==> config.mk <==
export PLATFORM = ihp-sg13g2
export DESIGN_NAME = memory_scan_reader
export DESIGN_NICKNAME = d
export VERILOG_FILES = /design/src/rtl/memory_scan_reader.sv
export SDC_FILE = /design/constraint.sdc
export NUM_CORES = 1
export LEC_CHECK = 0
export BUFFER_PORTS_ARGS = -buffer_cell sg13g2_buf_2
export CORE_ASPECT_RATIO = 1.4
export CORE_UTILIZATION = 40
export CTS_CLUSTER_DIAMETER = 100
export CTS_CLUSTER_SIZE = 5
export DETAILED_ROUTE_END_ITERATION = 6
export GPL_TIMING_DRIVEN = 0
export HOLD_SLACK_MARGIN = 0.15
export PLACE_DENSITY = 0.65
export SYNTH_ARGS = -nofsm -noshare
export SYNTH_HDL_FRONTEND = slang
export SYNTH_SLANG_ARGS = --single-unit
export TNS_END_PERCENT = 1
==> constraint.sdc <==
create_clock -name clk -period 1.3 [get_ports clk]
set_clock_uncertainty 0.15 [all_clocks]
set_input_delay 0.13 -clock clk [delete_from_list [all_inputs] [get_ports clk]]
set_output_delay 0.13 -clock clk [all_outputs]
set_load 0.01 [all_outputs]
==> src/rtl/memory_scan_reader.sv <==
// memory_scan_reader: reads memory addresses 0..2**N-1 in order into a 2-entry FIFO and streams each word out with its address (ports: clk, rst_n, start, mem_addr/mem_read_en/mem_data, out_data/out_addr/out_last/out_valid/out_ready, busy, done)
module memory_scan_reader #(
    parameter int N = 4
) (
    input  logic         clk,
    input  logic         rst_n,
    input  logic         start,
    output logic [N-1:0] mem_addr,
    output logic         mem_read_en,
    input  logic [N-1:0] mem_data,
    output logic [N-1:0] out_data,
    output logic [N-1:0] out_addr,
    output logic         out_last,
    output logic         out_valid,
    input  logic         out_ready,
    output logic         busy,
    output logic         done
);
    typedef enum logic [1:0] {IDLE, SCAN, DRAIN} state_t;
    state_t       state;
    logic [N:0]   next_addr;
    logic [N-1:0] buf_data [2];
    logic [N-1:0] buf_addr [2];
    logic         rd_ptr, wr_ptr;
    logic [1:0]   occ;
    logic         pop, issue;
    assign out_valid = occ != 2'd0;
    assign out_data  = buf_data[rd_ptr];
    assign out_addr  = buf_addr[rd_ptr];
    assign out_last  = out_valid && &out_addr;
    assign busy      = state != IDLE;
    assign pop       = out_valid && out_ready;
    assign issue     = state == SCAN && ({1'b0, occ} + 3'(mem_read_en)) < (3'd2 + 3'(pop));
    always_ff @(posedge clk or negedge rst_n) begin
        if (!rst_n) begin
            state       <= IDLE;
            next_addr   <= '0;
            mem_addr    <= '0;
            mem_read_en <= 1'b0;
            done        <= 1'b0;
            rd_ptr      <= 1'b0;
            wr_ptr      <= 1'b0;
            occ         <= 2'd0;
            buf_data    <= '{default: '0};
            buf_addr    <= '{default: '0};
        end else begin
            mem_read_en <= issue;
            done        <= 1'b0;
            occ         <= occ + 2'(mem_read_en) - 2'(pop);
            if (issue) begin
                mem_addr  <= next_addr[N-1:0];
                next_addr <= next_addr + 1'b1;
            end
            if (mem_read_en) begin
                buf_data[wr_ptr] <= mem_data;
                buf_addr[wr_ptr] <= mem_addr;
                wr_ptr           <= ~wr_ptr;
            end
            if (pop) rd_ptr <= ~rd_ptr;
            case (state)
                IDLE: if (start && !done) begin
                    state     <= SCAN;
                    next_addr <= '0;
                end
                SCAN: if (issue && &next_addr[N-1:0]) state <= DRAIN;
                DRAIN: if (!mem_read_en && occ == {1'b0, pop}) begin
                    state <= IDLE;
                    done  <= 1'b1;
                end
                default: state <= IDLE;
            endcase
        end
    end
endmodule
## Word level (Yosys, flattened, before mapping)

Index checks and enable logic that the tools add are counted.

| cells by class | value |
|---|---|
| $add $sub $neg | 5 |
| multipliers | 0 |
| divide/modulo/power cells | 0 |
| order comparisons | 4 |
| equal/unequal tests | 6 |
| shifts and indexed selects | 0 |
| mux-type cells | 19 |
| bitwise gates (word level) | 4 |
| reductions and logical operators | 15 |

Operator list:

| kind | number |
|---|---|
| 2-to-1 mux 4 bit | 7 |
| bitwise mux 8 bit | 2 |
| 2-to-1 mux 5 bit | 3 |
| AND reduction 4 bit | 2 |
| logical AND 1 bit | 7 |
| 2-to-1 mux 2 bit | 3 |
| one-hot mux 2 bit (3 select lines) | 1 |
| adder 5 x 1 -> 5 bit, second input constant | 1 |
| demux 4 bit (select 1 bit) | 1 |
| greater-or-equal comparator 2 bit, second input constant | 2 |
| != test 2 bit, second input constant | 2 |
| inverter 1 -> 2 bit | 2 |
| nonzero test 2 bit | 2 |
| adder 2 x 1 -> 3 bit | 1 |
| adder 2 x 1 -> 3 bit, first input constant | 1 |
| less-than comparator 3 bit | 1 |
| AND reduction 3 bit | 1 |
| adder 2 x 1 -> 2 bit | 1 |
| equality test 2 x 1 -> 1 bit | 1 |
| equality test 2 x 1 -> 1 bit, second input constant | 1 |
| equality test 2 bit, second input constant | 1 |
| logical NOT 1 bit | 2 |
| logical NOT 2 bit | 1 |
| less-than comparator 2 x 1 -> 1 bit, second input constant | 1 |
| 4 further kinds | 6 |

| word-level totals | value |
|---|---|
| flip-flop bits (word level) | 33 |
| latch bits | 0 |
| memory bits (writable) | 0 |
| ROM bits | 0 |
| bits of input ports | 8 |
| output and inout bits | 17 |
| logic and storage cells | 65 |
| memories kept | 0 |

## Logic depth before layout (Yosys ltp)

Gate-level depths: netlist of run 1.

| depth | value |
|---|---|
| word-level depth | 8 |
| mapped depth | 7 |
| depth with buffers taken out | 5 |

## Worst setup path before layout of run 1

No wires, ideal clock.

| path | value |
|---|---|
| path kind | reg-to-reg |
| start | register mem_read_en |
| end | register mem_addr[1] |
| setup time | 122 ps |
| data arrival time | 912 ps |
| data required time | 1028 ps |
| path slack | 116 ps |
| stages on the path, launching flop included | 7 |
| buffers on the path | 2 |
| clock period less this slack | 1184 ps |
| path through | dfrbpq_1 buf_8 nand2b_2 a21oi_2 o21ai_1 buf_8 mux2_1 |

| on the way | value |
|---|---|
| longest elaborated chain between the ends | 3 |

Ends and longest elaborated chain:

| element | RTL line | source |
|---|---|---|
| from (decl) | 9 | `output logic mem_read_en,` |
| from (signal assigned) | 47 | `mem_read_en <= issue;` |
| adder 2 x 1 -> 3 bit | 33 | `assign issue = state == SCAN && ({1'b0, occ} + 3'(mem_read_en)) < (3'd2 + 3'(pop));` |
| less-than comparator 3 bit | 33 |  |
| logical AND 1 bit | 33 |  |
| to (signal assigned) | 51 | `mem_addr <= next_addr[N-1:0];` |
| to (decl) | 8 | `output logic [N-1:0] mem_addr,` |

Every way passes these cells.
A chain may end at the register's enable or synchronous reset.

## Worst setup path in the final report of run 1

| path | value |
|---|---|
| start | register rd_ptr |
| end | output port out_last |

| on the way | value |
|---|---|
| longest elaborated chain between the ends | 6 |

Ends and longest elaborated chain:

| element | RTL line | source |
|---|---|---|
| from (decl) | 24 | `logic rd_ptr, wr_ptr;` |
| from (signal assigned) | 59 | `if (pop) rd_ptr <= ~rd_ptr;` |
| inverter 1 -> 2 bit (not written as such) | 29 | `assign out_addr = buf_addr[rd_ptr];` |
| 2-to-1 mux 4 bit (not written as such) (3 in a row) | 29 |  |
| AND reduction 4 bit | 30 | `assign out_last = out_valid && &out_addr;` |
| logical AND 1 bit | 30 |  |
| to (decl) | 13 | `output logic out_last,` |

Every way passes these cells. The select of a mux whose other input is x is not followed.

==> flow_metrics.env, run 1 <==
export IMPL_nets=182
export IMPL_irDropWorstVdd_uv=8886
export IMPL_syn_area_um2=2605
export IMPL_grt_pass1_wl_um=7106
export IMPL_drive_gt1_frac=0.2384
export IMPL_drv_slew=0
export IMPL_synth_fp_nets=122
export IMPL_cts_root_buf="buf_4"
export IMPL_first_pass_iters=4
export IMPL_max_cap_violations=0
export IMPL_via_per_inst=5.808
export IMPL_clock_sinks=32
export IMPL_syn_inst=114
export IMPL_synth_area_top_cells="dfrbpq_1 60%, mux2_1 19%, a21oi_1 2.1%, o21ai_1 2.1%, or3_1 1.9%"
export IMPL_clk_pin_slew_worst_paths_ps=40
export IMPL_nWellTaps=0
export IMPL_finalWirelength_um=4506
export IMPL_dpl_cell_area_um2=2874
export IMPL_path_max_fanout=7
export IMPL_ys_dominant_reg_cell="dfrbpq_1"
export IMPL_critical_path_arrival_ps=980
export IMPL_outcome="completed"
export IMPL_p_sw_frac=0.2418
export IMPL_cts_tree="done"
export IMPL_reg2reg_slack_ps=60
export IMPL_antenna_left=0
export IMPL_required_ps=1020
export IMPL_seqPwrFrac=0.503
export IMPL_gp_congestion=0.4840
export IMPL_grt_pass1_vias=1063
export IMPL_clk_latency_ps=210
export IMPL_cp_start_kind="flip-flop"
export IMPL_final_core_utilization=0.5363
export IMPL_place_hpwl_um=3284
export IMPL_die_h_um=130.5
export IMPL_synth_top_area_frac=0.6017
export IMPL_drv_fanout=0
export IMPL_p_int_mw=3.278
export IMPL_portBuffers=24
export IMPL_period_share=0.9698
export IMPL_synth_area_leader_cell="dfrbpq_1"
export IMPL_initial_core_util=0.4243
export IMPL_rsz0062_at_grt="true"
export IMPL_crit_path_end_kind="primary output"
export IMPL_wl_per_cell_um=26.20
export IMPL_fp_dieW_um=103.2
export IMPL_cts_htree_levels=3
export IMPL_p_per_area_nw_per_um2=1313
export IMPL_synth_seq_cells=32
export IMPL_p_leak_nw=202.3
export IMPL_power_mw=4.323
export IMPL_drtIter0Drc=33
export IMPL_tightest_slew_ps=339.7
export IMPL_p_sw_mw=1.045
export IMPL_design_die_area_um2=13470
export IMPL_cts_buffer_depth=2
export IMPL_cts_hold_buffers=11
export IMPL_hold_path_class="primary input to flip-flop"
export IMPL_grt_overflow=0
export IMPL_setup_viol=0
export IMPL_synth_avg_cell_area_um2=22.86
export IMPL_maxSlewHeadroom=0.8645
export IMPL_track_usage=0.05007
export IMPL_ys_warn_count=1
export IMPL_hold_worst_slack_ps=113.8
export IMPL_num_rows=24
export IMPL_pwr_share_clk=0.108
export IMPL_antenna_cells=0
export IMPL_yosysMostFrequentCell="dfrbpq_1"
export IMPL_pre_cts_ws_ps=-179.6
export IMPL_pwr_share_comb=0.389
export IMPL_worst_slack_ps=39.22
export IMPL_ys_types=23
export IMPL_drc=0
export IMPL_cts_buffers=9
export IMPL_grt_max_degree=9
export IMPL_vias=999
export IMPL_core_um2=6140
export IMPL_clock_fmax_ghz=0.7932
export IMPL_syn_to_final_growth_pct=26.39
export IMPL_crit_type="flip-flop to primary output"
export IMPL_hold_violations=0
export IMPL_antenna_found_initial=0
export IMPL_io_pins=25
export IMPL_ys_top_cells_by_count="32 x dfrbpq_1, 27 x mux2_1, 6 x a21oi_1, 6 x inv_1, 6 x o21ai_1"
export IMPL_min_period_ps=1261
export IMPL_fin_area_um2=3293
export IMPL_ys_seq_area_frac=0.6017
[power by group through the flow]
stage                     Clock (mW)  Sequential, mW  Combinational [mW]
final                          0.469            2.17                1.68
after floorplan                    0            2.14               0.987
after detailed placement           0            2.18                1.41
after global placement             0            2.16                1.35
after global routing           0.519            2.22                1.83
after CTS                      0.482            2.18                1.56
[worst max-delay path: stages (launching register included)]
cell,delay [ps]
dfrbpq_2,190
buf_8,80
mux2_1,150
nand4_1,160
nor2_1,80
buf_2,100
[cell usage in the layout, fill, tap and decap left out, types with 2 or more instances in the layout]
cell type	netlist	final
nor2_1	4	4
dfrbpq_1	32	30
o21ai_1	6	6
nand3_1	2	2
buf_4	0	9
xnor2_1	2	2
mux2_1	27	27
or3_1	4	4
dfrbpq_2	0	2
nor3_1	3	3
nand2_1	4	4
nor2b_1	4	4
xor2_1	2	2
buf_1	2	14
a21oi_1	6	6
dlygate4sd3_1	0	11
buf_8	2	3
inv_1	6	6
buf_2	0	24
[sequential cells by signal, summed over array words and instances (netlist names)]
| name | cells |
|---|---|
| buf_addr | 8 |
| buf_data | 8 |
| mem_addr | 4 |
| next_addr | 4 |
| occ | 2 |
| state | 2 |
| done | 1 |
| mem_read_en | 1 |
| rd_ptr | 1 |
| wr_ptr | 1 |
[stage by stage]
stage                     setup TNS, ps  std cells
after global placement                0        138
final                                 0        172
after CTS                        -14.78        166
after global routing             -56.76        172
after detailed placement          -1318        145
after floorplan                       0        114
[path summary, 6_finish.rpt]
check / from / end / depth (start not counted)
min reg2reg: state[0] / done / 1
max reg2reg: occ[0] / occ[0] / 4
min in group asynchronous: rst_n / state[0] / 3
max in group asynchronous: rst_n / buf_addr[3] / 4
max: rd_ptr / out_last / 5
min: out_ready / state[1] / 5
[cell families after synthesis]
group	Yosys count	share of synthesized area
muxes	27	0.1880
and+or+nand+nor	27	0.09958
buffers and inverters	10	0.03621
DFF	32	0.6017
AOI/OAI and AO/OA	14	0.05223
xor gates and xnor gates	4	0.02228
[layout make-up]
type | instances | area (µm²)
plain buffers | 3 | 54.43
fillers | 331 | 2847
repair buffers | 50 | 560.7
inverters | 6 | 32.66
multi-input cells | 72 | 943.5
clock buffers | 9 | 130.6
flip-flops and latches | 32 | 1571
[what timing repair did]
item                                   CTS  global route
resized for setup                        6             3
setup endpoints to repair               16             8
pin swaps                                3             5
setup buffers                            2             6
endpoints found under the hold margin   20             1
[routing by layer]
| layer | part of all wire | global-route usage | wire length, µm | up-vias |
|---|---|---|---|---|
| Metal4 | 0.0024 | 0 | 11 | 0 |
| Metal3 | 0.42 | 0.07447 | 1893 | 6 |
| Metal2 | 0.58 | 0.1330 | 2601 | 455 |
| Metal5 | 0 | 0 | 0 | - |
| Metal1 | - | - | - | 538 |
(Power assumes the default switching activity.)
==> run 2, diff against run 1 <==
- ABC_AREA: unset -> 1
- CORE_ASPECT_RATIO: 1.4 -> unset
- CORE_UTILIZATION: 40 -> 55
- PLACE_DENSITY: 0.65 -> unset
- PLACE_DENSITY_LB_ADDON: unset -> 0.15
==> run 2 against run 1 <==
Combinational power about the same. Clock power decreased by 26%. Highest routed layer unchanged. Maximum frequency decreased by 0.93%. Critical endpoint is now next_addr[2]. Critical path type is now flip-flop to flip-flop. Non-clock buffer count increased by 14. Critical path depth increased by 5.
==> flow_metrics.env, run 2 <==
export IMPL_outcome="completed"
export IMPL_ys_seq_area_frac=0.5996
export IMPL_cts_buffer_depth=2
export IMPL_cts_tree="done"
export IMPL_portBuffers=24
export IMPL_synth_seq_cells=32
export IMPL_pwr_share_comb=0.399
export IMPL_biggestRegsByFlops="buf_addr x8, buf_data x8"
export IMPL_ys_dominant_reg_cell="dfrbpq_1"
export IMPL_core_um2=4411
export IMPL_fill_cells=183
export IMPL_mostFrequentLayoutCells="33 x buf_2, 29 x dfrbpq_1, 28 x nand2_1"
export IMPL_grt_max_degree=9
export IMPL_drv_slew=0
export IMPL_synth_area_leader_cell="dfrbpq_1"
export IMPL_ys_types=22
export IMPL_wl_per_cell_um=22.00
export IMPL_clock_fmax_ghz=0.7858
export IMPL_period_share=0.9789
export IMPL_vias=1255
export IMPL_final_common_cell="buf_2"
export IMPL_design_die_area_um2=10800
export IMPL_gp_congestion=0.4693
export IMPL_finalWirelength_um=4905
export IMPL_nets=233
export IMPL_cts_buffers=9
export IMPL_dpl_cell_area_um2=2890
export IMPL_synth_top_area_frac=0.5996
export IMPL_irDropWorstVdd_uv=12340
export IMPL_hold_violations=0
export IMPL_place_hpwl_um=3324
export IMPL_antenna_found_initial=0
export IMPL_initial_core_util=0.5928
export IMPL_p_sw_mw=1.174
export IMPL_critical_path_arrival_ps=1240
export IMPL_synth_area_top_cells="dfrbpq_1 60%, nand2_1 7.8%, o21ai_1 7.3%, inv_1 5.0%, mux2_1 3.5%"
export IMPL_setup_viol=0
export IMPL_antenna_left=0
export IMPL_io_pins=25
export IMPL_clk_latency_ps=230
export IMPL_max_cap_violations=0
export IMPL_cts_root_buf="buf_2"
export IMPL_seqPwrFrac=0.517
export IMPL_syn_to_final_growth_pct=29.77
export IMPL_nWellTaps=0
export IMPL_clk_pin_slew_worst_paths_ps=50
export IMPL_cts_htree_levels=3
export IMPL_ys_warn_count=1
export IMPL_synth_fp_nets=160
export IMPL_rsz0062_at_grt="true"
export IMPL_cp_slowest_stage_delay_ps=220
export IMPL_pwr_share_clk=0.084
export IMPL_grt_pass1_vias=1228
export IMPL_required_ps=1270
export IMPL_tightest_slew_ps=232.0
export IMPL_hold_worst_slack_ps=149.2
export IMPL_reg2reg_slack_ps=30
export IMPL_path_max_fanout=6
export IMPL_crit_path_end_kind="flip-flop"
export IMPL_hold_path_class="flip-flop to flip-flop"
export IMPL_critPathTopFamily="simple AND/OR/NAND/NOR gates"
export IMPL_p_per_area_nw_per_um2=1223
export IMPL_min_period_ps=1273
export IMPL_yosysMostFrequentCell="dfrbpq_1"
export IMPL_drtIter0Drc=48
export IMPL_p_int_mw=2.976
export IMPL_syn_inst=152
export IMPL_syn_area_um2=2615
export IMPL_ys_top_cells_by_count="32 x dfrbpq_1, 28 x nand2_1, 24 x inv_1, 21 x o21ai_1, 6 x nand3_1"
export IMPL_die_h_um=103.9
export IMPL_drc=0
export IMPL_maxSlewHeadroom=0.9075
export IMPL_drive_gt1_frac=0.2152
export IMPL_via_per_inst=5.628
export IMPL_grt_overflow=0
export IMPL_drv_fanout=0
export IMPL_cp_start_kind="flip-flop"
export IMPL_grt_pass1_wl_um=7689
export IMPL_p_sw_frac=0.2829
export IMPL_first_pass_iters=4
export IMPL_clock_sinks=32
export IMPL_fp_dieW_um=103.9
export IMPL_crit_buf_inv=3
export IMPL_num_rows=17
export IMPL_crit_chain="nor2_2, nand2_2, nand2_2, nand3_1, buf_4, buf_16, nor2b_2, nand3_1, buf_1, nor2b_1"
export IMPL_fin_area_um2=3393
export IMPL_crit_type="flip-flop to flip-flop"
export IMPL_antenna_cells=0
export IMPL_p_leak_nw=89.62
export IMPL_synth_avg_cell_area_um2=17.20
export IMPL_track_usage=0.06641
export IMPL_crit_path_top_delay_cell="dfrbpq_2"
==> run 2: worst paths after layout <==
path | startpoint | to | depth (start not counted)
setup / recovery | mem_read_en | next_addr[2] | 10
hold / removal | buf_addr[1] | buf_addr[1] | 2
setup reg to reg | mem_read_en | next_addr[2] | 10
hold reg to reg | buf_addr[1] | buf_addr[1] | 2
max in group asynchronous | rst_n | buf_data[2] | 4
min in group asynchronous | rst_n | state[1] | 3
==> run 2: cells by family (layout without fill, tap and decap cells) <==
family / count (synthesis) / count (layout) / share of synthesized area
mux: 5 / 5 / 0.03470
compound gates: 27 / 27 / 0.09507
xor+xnor: 4 / 4 / 0.02221
buf+inv: 29 / 100 / 0.07356
simple gates: 55 / 55 / 0.1749
flops: 32 / 32 / 0.5996
==> run 2: layout make-up <==
| cell class | count | area (µm²) | area share |
|---|---|---|---|
| plain buffers | 4 | 52.62 | 0.01551 |
| clock buffers | 9 | 81.65 | 0.02406 |
| inverters | 24 | 136.1 | 0.04011 |
| multi-input cells | 91 | 867.3 | 0.2556 |
| flip-flops and latches | 32 | 1573 | 0.4636 |
| repair buffers | 63 | 682.2 | 0.2011 |
==> run 2: metal layers <==
metal / track usage / wire (µm) / part of all wire / vias up
Metal5: 0 / 0 / 0 / -
Metal4: 0.002705 / 207 / 0.042 / 0
Metal3: 0.09122 / 1931 / 0.39 / 44
Metal2: 0.1844 / 2766 / 0.56 / 564
Metal1: - / - / - / 647
==> run 2: power by group through the flow <==
stage,logic [mW],registers (mW),clock network (mW)
finish,1.66,2.15,0.348
CTS,1.52,2.12,0.349
global placement,1.20,2.13,0
floorplan,0.827,2.12,0
detailed placement,1.26,2.15,0
global route,1.85,2.18,0.398
==> run 2: worst reg2reg max path, delay by kind of cell (launching register included) <==
family,cells,stage delay [ps]
DFF,1,220
and+or+nand+nor,7,490
buffers and inverters,3,290
==> run 2: repair_timing <==
item / in CTS / in global routing
gates cloned: 0 / 0
resized for setup: 7 / 7
setup endpoints to repair: 5 / 8
hold buffers: 16 / 0
pin swaps: 3 / 6
endpoints found under the hold margin: 21 / 0
setup buffers: 4 / 11
==> run 2: metrics by stage <==
stage	utilization	total power [mW]	cells	TNS [ps]	worst slack (ps)
final	0.7692	4.151	223	0	27.37
after floorplan	-	2.945	152	0	155.3
after global placement	0.6421	3.325	176	0	102.2
after CTS	0.7470	3.989	213	0	7.669
after detailed placement	0.6553	3.409	184	-120.5	-63.85
after global routing	0.7692	4.426	223	-322.8	-103.8
